$ cat config.mk
export PLATFORM = asap7
export DESIGN_NAME = prco_lsu_flat
export DESIGN_NICKNAME = d
export VERILOG_FILES = /design/src/rtl/prco_lsu_if.sv /design/src/rtl/prco_lsu.sv /design/src/flat_wrapper.sv
export SDC_FILE = /design/constraint.sdc
export NUM_CORES = 1
export LEC_CHECK = 0
export ABC_AREA = 1
export BUFFER_PORTS_ARGS = -buffer_cell BUFx2_ASAP7_75t_R
export CAP_MARGIN = 30
export CORE_ASPECT_RATIO = 0.8
export CORE_UTILIZATION = 44
export CORNER = BC
export DETAILED_ROUTE_END_ITERATION = 8
export PLACE_DENSITY_LB_ADDON = 0.08
export SLEW_MARGIN = 20
export SYNTH_ARGS = -nofsm -noshare
export SYNTH_HDL_FRONTEND = slang
export SYNTH_SLANG_ARGS = --single-unit
$ cat constraint.sdc
# times in ps, capacitances in fF
create_clock -name i_clk -period 310 [get_ports i_clk]
set_input_delay 93 -clock i_clk [delete_from_list [all_inputs] [get_ports i_clk]]
set_output_delay 93 -clock i_clk [all_outputs]
set_load 1 [all_outputs]
$ cat src/rtl/prco_lsu_if.sv
// prco_lsu bus bundle: request, local memory and response channels.
// master = LSU side, slave = pipeline/memory side.
interface prco_lsu_if;
  logic        i_req_valid;
  logic        q_req_ready;
  logic        i_req_we;
  logic [15:0] i_req_base;
  logic [7:0]  i_req_off;
  logic [15:0] i_req_data;
  logic [2:0]  i_req_rd;
  logic        q_mem_ce;
  logic        q_mem_we;
  logic [15:0] q_mem_addr;
  logic [15:0] q_mem_dina;
  logic [15:0] i_mem_douta;
  logic        q_rsp_valid;
  logic        i_rsp_ready;
  logic [15:0] q_rsp_data;
  logic [2:0]  q_rsp_rd;
  logic        q_rsp_we;
  logic        q_fault;

  modport master (
    input  i_req_valid, i_req_we, i_req_base,
    input  i_req_off, i_req_data, i_req_rd,
    input  i_mem_douta, i_rsp_ready,
    output q_req_ready,
    output q_mem_ce, q_mem_we, q_mem_addr, q_mem_dina,
    output q_rsp_valid, q_rsp_data, q_rsp_rd,
    output q_rsp_we, q_fault
  );

  modport slave (
    output i_req_valid, i_req_we, i_req_base,
    output i_req_off, i_req_data, i_req_rd,
    output i_mem_douta, i_rsp_ready,
    input  q_req_ready,
    input  q_mem_ce, q_mem_we, q_mem_addr, q_mem_dina,
    input  q_rsp_valid, q_rsp_data, q_rsp_rd,
    input  q_rsp_we, q_fault
  );
endinterface

$ cat src/rtl/prco_lsu.sv
// prco_lsu: one-at-a-time LW/SW unit on the local memory port.
// Bounds-checks the word address and absorbs memory read latency.
module prco_lsu #(
  parameter int P_LMEM_WORDS  = 256,
  parameter int P_MEM_LATENCY = 1
) (
  input logic      i_clk,
  input logic      i_reset,
  prco_lsu_if.master lsu
);

  typedef enum logic [1:0] {
    IDLE, ISSUE, WAIT, RESP
  } state_t;

  localparam logic [16:0] WORDS = 17'(P_LMEM_WORDS);
  localparam logic [3:0]  LAT   = 4'(P_MEM_LATENCY);

  state_t      state, state_nxt;
  logic [15:0] addr;
  logic        in_range;
  logic        accept;
  logic        last;
  logic        req_ready;
  logic        mem_ce;
  logic        rsp_valid;
  logic [3:0]  cnt;
  logic [15:0] mem_addr;
  logic [15:0] mem_dina;
  logic [15:0] rsp_data;
  logic [2:0]  rsp_rd;
  logic        rsp_we;
  logic        fault;

  assign addr = lsu.i_req_base
              + {{8{lsu.i_req_off[7]}}, lsu.i_req_off};
  assign in_range = {1'b0, addr} < WORDS;
  assign accept = lsu.i_req_valid & req_ready;
  assign last = cnt == 4'd1;

  always_ff @(posedge i_clk) begin
    if (i_reset) state <= IDLE;
    else         state <= state_nxt;
  end

  always_comb begin
    state_nxt = state;
    req_ready = 1'b0;
    mem_ce    = 1'b0;
    rsp_valid = 1'b0;
    unique case (state)
      IDLE: begin
        req_ready = ~i_reset;
        if (accept)
          state_nxt = in_range ? ISSUE : RESP;
      end
      ISSUE: begin
        mem_ce    = 1'b1;
        state_nxt = WAIT;
      end
      WAIT: begin
        if (last) state_nxt = RESP;
      end
      RESP: begin
        rsp_valid = 1'b1;
        if (lsu.i_rsp_ready) state_nxt = IDLE;
      end
    endcase
  end

  // Memory-side registers only move for in-range accesses,
  // so the port holds the last issued address and data.
  always_ff @(posedge i_clk) begin
    if (i_reset) begin
      cnt      <= '0;
      mem_addr <= '0;
      mem_dina <= '0;
      rsp_data <= '0;
      rsp_rd   <= '0;
      rsp_we   <= 1'b0;
      fault    <= 1'b0;
    end else begin
      if (accept) begin
        rsp_rd <= lsu.i_req_rd;
        rsp_we <= lsu.i_req_we;
        if (in_range) begin
          mem_addr <= addr;
          mem_dina <= lsu.i_req_data;
          fault    <= 1'b0;
        end else begin
          fault    <= 1'b1;
          rsp_data <= '0;
        end
      end
      if (state == ISSUE) cnt <= LAT;
      if (state == WAIT) begin
        cnt <= cnt - 4'd1;
        if (last)
          rsp_data <= rsp_we ? mem_dina : lsu.i_mem_douta;
      end
    end
  end

  assign lsu.q_req_ready = req_ready;
  assign lsu.q_mem_ce    = mem_ce;
  assign lsu.q_mem_we    = mem_ce & rsp_we;
  assign lsu.q_mem_addr  = mem_addr;
  assign lsu.q_mem_dina  = mem_dina;
  assign lsu.q_rsp_valid = rsp_valid;
  assign lsu.q_rsp_data  = rsp_data;
  assign lsu.q_rsp_rd    = rsp_rd;
  assign lsu.q_rsp_we    = rsp_we;
  assign lsu.q_fault     = fault;

endmodule
$ cat src/flat_wrapper.sv
// flat-port wrapper written by rule: the top's interface ports become plain ports
module prco_lsu_flat 
#(
  parameter int P_LMEM_WORDS  = 256,
  parameter int P_MEM_LATENCY = 1
)
  (i_clk, i_reset, lsu_i_req_valid, lsu_i_req_we, lsu_i_req_base, lsu_i_req_off, lsu_i_req_data, lsu_i_req_rd, lsu_i_mem_douta, lsu_i_rsp_ready, lsu_q_req_ready, lsu_q_mem_ce, lsu_q_mem_we, lsu_q_mem_addr, lsu_q_mem_dina, lsu_q_rsp_valid, lsu_q_rsp_data, lsu_q_rsp_rd, lsu_q_rsp_we, lsu_q_fault);
  prco_lsu_if lsu_i ();
  input logic i_clk;
  input logic i_reset;
  input wire logic [$bits(lsu_i.i_req_valid)-1:0] lsu_i_req_valid;
  input wire logic [$bits(lsu_i.i_req_we)-1:0] lsu_i_req_we;
  input wire logic [$bits(lsu_i.i_req_base)-1:0] lsu_i_req_base;
  input wire logic [$bits(lsu_i.i_req_off)-1:0] lsu_i_req_off;
  input wire logic [$bits(lsu_i.i_req_data)-1:0] lsu_i_req_data;
  input wire logic [$bits(lsu_i.i_req_rd)-1:0] lsu_i_req_rd;
  input wire logic [$bits(lsu_i.i_mem_douta)-1:0] lsu_i_mem_douta;
  input wire logic [$bits(lsu_i.i_rsp_ready)-1:0] lsu_i_rsp_ready;
  output wire logic [$bits(lsu_i.q_req_ready)-1:0] lsu_q_req_ready;
  output wire logic [$bits(lsu_i.q_mem_ce)-1:0] lsu_q_mem_ce;
  output wire logic [$bits(lsu_i.q_mem_we)-1:0] lsu_q_mem_we;
  output wire logic [$bits(lsu_i.q_mem_addr)-1:0] lsu_q_mem_addr;
  output wire logic [$bits(lsu_i.q_mem_dina)-1:0] lsu_q_mem_dina;
  output wire logic [$bits(lsu_i.q_rsp_valid)-1:0] lsu_q_rsp_valid;
  output wire logic [$bits(lsu_i.q_rsp_data)-1:0] lsu_q_rsp_data;
  output wire logic [$bits(lsu_i.q_rsp_rd)-1:0] lsu_q_rsp_rd;
  output wire logic [$bits(lsu_i.q_rsp_we)-1:0] lsu_q_rsp_we;
  output wire logic [$bits(lsu_i.q_fault)-1:0] lsu_q_fault;
  assign lsu_i.i_req_valid = lsu_i_req_valid;
  assign lsu_i.i_req_we = lsu_i_req_we;
  assign lsu_i.i_req_base = lsu_i_req_base;
  assign lsu_i.i_req_off = lsu_i_req_off;
  assign lsu_i.i_req_data = lsu_i_req_data;
  assign lsu_i.i_req_rd = lsu_i_req_rd;
  assign lsu_i.i_mem_douta = lsu_i_mem_douta;
  assign lsu_i.i_rsp_ready = lsu_i_rsp_ready;
  assign lsu_q_req_ready = lsu_i.q_req_ready;
  assign lsu_q_mem_ce = lsu_i.q_mem_ce;
  assign lsu_q_mem_we = lsu_i.q_mem_we;
  assign lsu_q_mem_addr = lsu_i.q_mem_addr;
  assign lsu_q_mem_dina = lsu_i.q_mem_dina;
  assign lsu_q_rsp_valid = lsu_i.q_rsp_valid;
  assign lsu_q_rsp_data = lsu_i.q_rsp_data;
  assign lsu_q_rsp_rd = lsu_i.q_rsp_rd;
  assign lsu_q_rsp_we = lsu_i.q_rsp_we;
  assign lsu_q_fault = lsu_i.q_fault;
  prco_lsu #(.P_LMEM_WORDS(P_LMEM_WORDS), .P_MEM_LATENCY(P_MEM_LATENCY)) u_core (.i_clk(i_clk), .i_reset(i_reset), .lsu(lsu_i));
endmodule
==> results.md, run 1 <==
- Status: complete, no violations
- Max VDD drop: 6.07 mV
- Clock Path Buffers: 2
- Final Non-Filler Cells: 861
- Pin count of the biggest net entering global routing: 53
- Crit-path slowest cell: XOR2x2
- Syn Inst Count: 583
- M4 routed WL: 145 um
- Share of cells above drive strength 1: 37.2%
- Flop2flop setup slack: 93 ps
- Drt pass-1 iters: 3
- HPWL after detailed placement: 1240 um
- Design area: 88.4 um^2
- Die ar.: 211 um^2
- Antenna diodes: 0
- Placed cells: 843
- Cell count of the worst reg-to-reg path: 7
- Worst path cell trace: BUFx2 -> XOR2x2 -> NAND2x1 -> NOR2x1 -> NAND2x1 -> BUFx3 -> NOR2x1 -> OAI21x1 -> NAND2x1 -> NOR2x1 -> NAND2x1 -> OAI21x1 -> BUFx6f -> NAND2x1 -> AOI21x1
- FF-to-FF Start: u_core.state[0]
- Post-route antenna net violation count: 0
- Area growth syn-to-layout: 28.5%
- Cts bufs inserted: 9
- Seq/Total Area, Yosys: 25.0%
- Post-route clock skew: 2.58 ps
- Top cell type's share of synthesized area: 25.0%
- Max layer used: M5
- Wl on M2: 681 um
- Clock slew at reported path FFs: 17 ps
- Overall Global Routing Usage: 8.88%
- Cell mode on critical path: NAND2x1
- Critical path peak fanout: 14
- Total power: 1.14 mW
- Power Dens Cells: 12900 mW/mm^2
- Sink Count: 59
- Worst-Skew Late Latency: 46 ps
- DRC errors left: 0
- Final setup fails: 0
- Layout Nets: 839
- Pre-CTS setup slack: -36.9 ps
- Overflow left after global routing: 0
- Worst Hold Slack: 40.8 ps
- Commonest non-fill, non-tap cells in the layout: BUFx2 (121), INVx1 (94), NAND2x1 (94), BUFx3 (79)
- First-pass GRT wire length: 2470 um
- PostCTS Resize Cnt: 0
- Drt total wl: 1500 um
- Biggest area consumer among synthesized cells: DFFHQNx1
- Worst hold start: u_core.lsu.q_mem_addr[12]
- Final hold vios: 0
- Ys Warns: 1
- Fmax: 3270 MHz
- Final TNS setup: 0 ps
- Maxcap violations: 0
- IO Count: 121
- Hold Buf Count CTS: 0
- Die Ht: 13.2 um
- Leak: 58.5 nW
- Worst EP arrival: 337 ps
- Fin crit period: 306 ps
- Initial core utilization: 44.6%
- DR vias: 5375
- Commonest non-fill, non-tap cell in the layout: BUFx2
- Unrepaired setup endpoints after global routing: false
- Final Util: 57.3%
- Logic gate share of total power: 38.0%
- Worst hold stages: 1
- Synthesized area per cell: 0.118 um^2
- Worst path required time: 342 ps
- Initial DRC Count: 102
- Cell Int Power: 0.765 mW
- Hold Crit Class: reg2reg
- Synthesized cell area: 68.8 um^2
- Setup Fix Bufs, Post-CTS: 0
- Worst setup margin: 4.41 ps
- Worst R2R End: u_core.lsu.q_rsp_data[6]
- CP peak stage delay: 31 ps
- Syn Nets: 648
- Core ar.: 154 um^2
- Top post-synthesis cells by area: DFFHQNx1 (25%), NAND2x1 (12%), AOI21x1 (10%)
- Switching Share: 33.0%
- Power share of the clock group: 31.8%
- Hold endpoint: u_core.lsu.q_mem_addr[12]
- WS Path Type: in2reg
- Die width: 16.0 um
- Wire per inst: 1.74 um
- Measured slew at the worst slew-check pin: 122 ps
- Crit path capture type: register
- Setup crit start: lsu_i_req_off[7]
- Placed inst area: 85.4 um^2
- Pins Over Slew Limit: 0
- Max_slew headroom: 61.9%
- Gpl congestion: 0.543
- H-tree level count: 3
- CTS tree: built
- PortBufs: 120
- Fin crit share: 98.6%
- Root Driver: BUFx4
- Switch Pwr: 0.376 mW
- Post-synthesis cell type count: 27
- Sequential power share: 30.2%
- Row count: 41
- Startpoint Class: input pin
- Vias in the first global route: 5168
- Post-synthesis register bit count: 59
- Vias per cell: 6.24
- DR WL M3: 626 um
==> routing by layer <==
| metal | vias to the layer above | track usage, % |
|---|---|---|
| M1 | 2216 | - |
| M2 | 2818 | 22.8 |
| M3 | 275 | 15.2 |
| M4 | 66 | 3.69 |
| M5 | 0 | 2.04 |
| M6 | 0 | 0 |
| M7 | - | 0 |
==> registers in the layout, indices dropped and copies added, names as in the netlist <==
register,flops
u_core.lsu.q_fault,1
u_core.lsu.q_rsp_rd,3
u_core.cnt,4
u_core.state,2
u_core.lsu.q_rsp_data,16
u_core.lsu.q_mem_dina,16
u_core.lsu.q_rsp_we,1
u_core.lsu.q_mem_addr,16
==> power groups by stage <==
stage	combinational, mW	sequential (mW)	clock [mW]
global route	0.454	0.346	0.374
global placement	0.431	0.355	0
finish	0.433	0.345	0.363
CTS	0.435	0.345	0.366
detailed placement	0.433	0.355	0
floorplan	0.327	0.350	0
==> how the worst max path moves through the flow <==
| stage | endpoint | slack, ps |
|---|---|---|
| 2_1_floorplan | u_core.lsu.q_rsp_data[10] | -20 |
| 3_3_place_gp | u_core.lsu.q_mem_addr[1] | -35 |
| 3_5_place_dp | u_core.lsu.q_mem_addr[4] | -37 |
| 4_1_cts | u_core.lsu.q_mem_addr[4] | 8 |
| 5_1_grt | u_core.lsu.q_mem_addr[4] | 0.06 |
| 6_report | u_core.lsu.q_rsp_data[6] | 4 |
==> critical path, delay by kind of cell <==
kind	cells	cell delay, ps
buffers and inverters	3	64
AND/OR/NAND/NOR	8	101
XOR/XNOR	1	31
AO/OA/AOI/OAI	3	38
==> cells by family after synthesis <==
group / count (synthesis) / synth area share [%]
buffers and inverters: 123 / 9.86
xor gates and xnor gates: 36 / 8.41
adders and majority gates: 1 / 0.297
AOI/OAI and AO/OA: 150 / 24.2
and+or+nand+nor: 214 / 32.2
DFF: 59 / 25.0
==> cell type report <==
type                    instances  area, um^2
repair buffers                208        16.9
well taps                      82        2.39
fillers                       905        65.9
clock inverters                 2       0.146
multi-input cells             401        44.9
inverters                      95        4.17
clock buffers                  14        2.70
flip-flops and latches         59        17.2
==> cell usage after synthesis, drive strengths merged <==
library cell  count
AND2             19
AND3              8
AND4              1
AO21             29
AOI21            59
BUF              28
DFFHQN           59
FA                1
INV              95
NAND2            97
NAND3            33
NOR2             44
NOR3             11
OA21              3
OA211             2
OA22              1
OAI21            56
OR3               1
XNOR2            13
XOR2             23
No activity file was read; power rests on OpenSTA's default activity.
==> inputs of run 2 (changes only) <==
==> constraint.sdc (replaced) <==
# times in ps, capacitances in fF
create_clock -name i_clk -period 270 [get_ports i_clk]
set_input_delay 81 -clock i_clk [delete_from_list [all_inputs] [get_ports i_clk]]
set_output_delay 81 -clock i_clk [all_outputs]
set_load 1 [all_outputs]
==> results.md, run 2 (synthesized netlist as in run 1, its figures left out) <==
- Status: finished, violations left
- Violated checks: setup timing
- Post-route clock skew: 2.86 ps (+0.280 ps)
- Vias per cell: 6.15 (-1.4%)
- Commonest non-fill, non-tap cells in the layout: BUFx2 (117), INVx1 (90), NAND2x1 (83), BUFx3 (78)
- PortBufs: 120 (unchanged)
- Fmax: 3680 MHz
- Maxcap violations: 0 (unchanged)
- Placed cells: 839 (-0.47%)
- Layout Nets: 847 (+0.95%)
- Critical path peak fanout: 8 (-6)
- Worst setup margin: -2.00 ps (-6.41 ps)
- Final setup fails: 18 (+18)
- Pin count of the biggest net entering global routing: 53 (unchanged)
- Worst-Skew Late Latency: 46 ps (about the same)
- Post-route antenna net violation count: 0 (unchanged)
- Area growth syn-to-layout: 31.5%
- Overflow left after global routing: 0 (unchanged)
- IO Count: 121 (unchanged)
- Crit path capture type: register
- Die width: 16.0 um (unchanged)
- Commonest non-fill, non-tap cell in the layout: BUFx2
- Overall Global Routing Usage: 8.94% (+0.059 points)
- Placed inst area: 85.2 um^2 (-0.20%)
- Final Non-Filler Cells: 869 (+0.93%)
- CTS tree: built
- Startpoint Class: input pin
- Design area: 90.4 um^2 (+2.3%)
- Vias in the first global route: 5132 (-0.70%)
- Fin crit share: 101%
- Row count: 41 (unchanged)
- Worst EP arrival: 303 ps (-35 ps)
- Unrepaired setup endpoints after global routing: true
- Worst path required time: 301 ps (-41 ps)
- Fillers: 879 (-2.9%)
- Sink Count: 59 (unchanged)
- DRC errors left: 0 (unchanged)
- Wire per inst: 1.75 um (+0.40%)
- Gpl congestion: 0.556 (+2.5%)
- Root Driver: BUFx4
- Share of cells above drive strength 1: 40.8% (+3.6 points)
- Leak: 60.7 nW (+3.7%)
- Die Ht: 13.2 um (unchanged)
- Die ar.: 211 um^2 (unchanged)
- Clock Path Buffers: 2 (unchanged)
- Initial DRC Count: 58 (-43%)
- Clock slew at reported path FFs: 16 ps (-2 ps)
- DR vias: 5347 (-0.52%)
- Total power: 1.22 mW (+7.3%)
- Cts bufs inserted: 9 (unchanged)
- Max VDD drop: 6.86 mV (+13%)
- Final hold vios: 0 (unchanged)
- Pins Over Slew Limit: 0 (unchanged)
- Hold Buf Count CTS: 0 (unchanged)
- WS Path Type: in2reg
- Fin crit period: 272 ps
- Power Dens Cells: 13500 mW/mm^2 (+4.8%)
- First-pass GRT wire length: 2480 um (+0.49%)
- Pre-CTS setup slack: -69.0 ps (-32.1 ps)
- Drt pass-1 iters: 3 (unchanged)
- Core ar.: 154 um^2 (unchanged)
- Initial core utilization: 44.6% (unchanged)
- Drt total wl: 1520 um (+1.3%)
- Measured slew at the worst slew-check pin: 159 ps (+36.8 ps)
- H-tree level count: 3 (unchanged)
- Max_slew headroom: 50.4% (-11 points)
- HPWL after detailed placement: 1230 um (-0.52%)
- Hold Crit Class: reg2reg
- Antenna diodes: 0 (unchanged)
## run 2: cell types whose count changed in the layout (fill, tap and decap cells not counted), sizes merged
cell,before,now
NOR2,44,45
BUF,222,229
## run 2: layout make-up
class | instances | area (um^2) | share of cell area, %
Clock buffer | 14 | 1.90 | 2.10
Sequential cell | 59 | 17.2 | 19.0
Multi-Input combinational cell | 402 | 46.1 | 51.0
Timing Repair Buffer | 215 | 18.5 | 20.4
Inverter | 95 | 4.23 | 4.68
Tap cell | 82 | 2.39 | 2.64
Clock inverter | 2 | 0.146 | 0.161
## run 2: timing repair
item                       CTS  global route
setup buffers                6             4
gates cloned                 2             2
setup endpoints to repair   50            46
pin swaps                   19            37
gates resized for setup     22            23
## run 2: per-stage QoR
step / hold WS [ps] / utilization [%] / setup TNS [ps]
after floorplan: 39.1 / - / -2033
after global placement: 40.9 / 55.2 / -3042
after detailed placement: 40.1 / 55.2 / -3254
after CTS: 41.0 / 57.7 / 0
after global routing: 41.5 / 58.6 / -187
final: 41.1 / 58.6 / -16.7
## run 2: path summary, 6_finish.rpt
check | from | end | slack, ps | cells after the start
min reg2reg | u_core.lsu.q_mem_addr[13] | u_core.lsu.q_mem_addr[13] | 41 | 1
max | lsu_i_req_off[5] | u_core.lsu.q_mem_addr[2] | -2 | 14
min | u_core.lsu.q_mem_addr[13] | u_core.lsu.q_mem_addr[13] | 41 | 1
max reg2reg | u_core.state[0] | u_core.lsu.q_rsp_data[10] | 65 | 7
## run 2: critical path, stage by stage
cell     delay (ps)
BUFx2            15
XOR2x2           32
NAND2x2          13
INVx1            10
NAND2x1          11
OAI21x1          13
XOR2x2           29
INVx2             5
NAND2x1          10
NOR3x1           13
NAND2x2          26
BUFx6f           22
OAI21x1           9
AOI21x1           8
## run 2: layer usage
metal	wire length, um	up-vias	global-route usage [%]
M2	694	2783	23.4
M1	-	2233	-
M7	0	-	0
M4	146	55	3.36
M5	47	0	2.19
M6	0	0	0
M3	633	276	15.1
## run 2: report_power, final
part           switching, mW  total (mW)  leakage, nW  internal [mW]
clock network          0.126       0.306         1.69          0.179
logic                  0.287       0.522         49.3          0.235
registers             0.0198       0.396         9.71          0.377
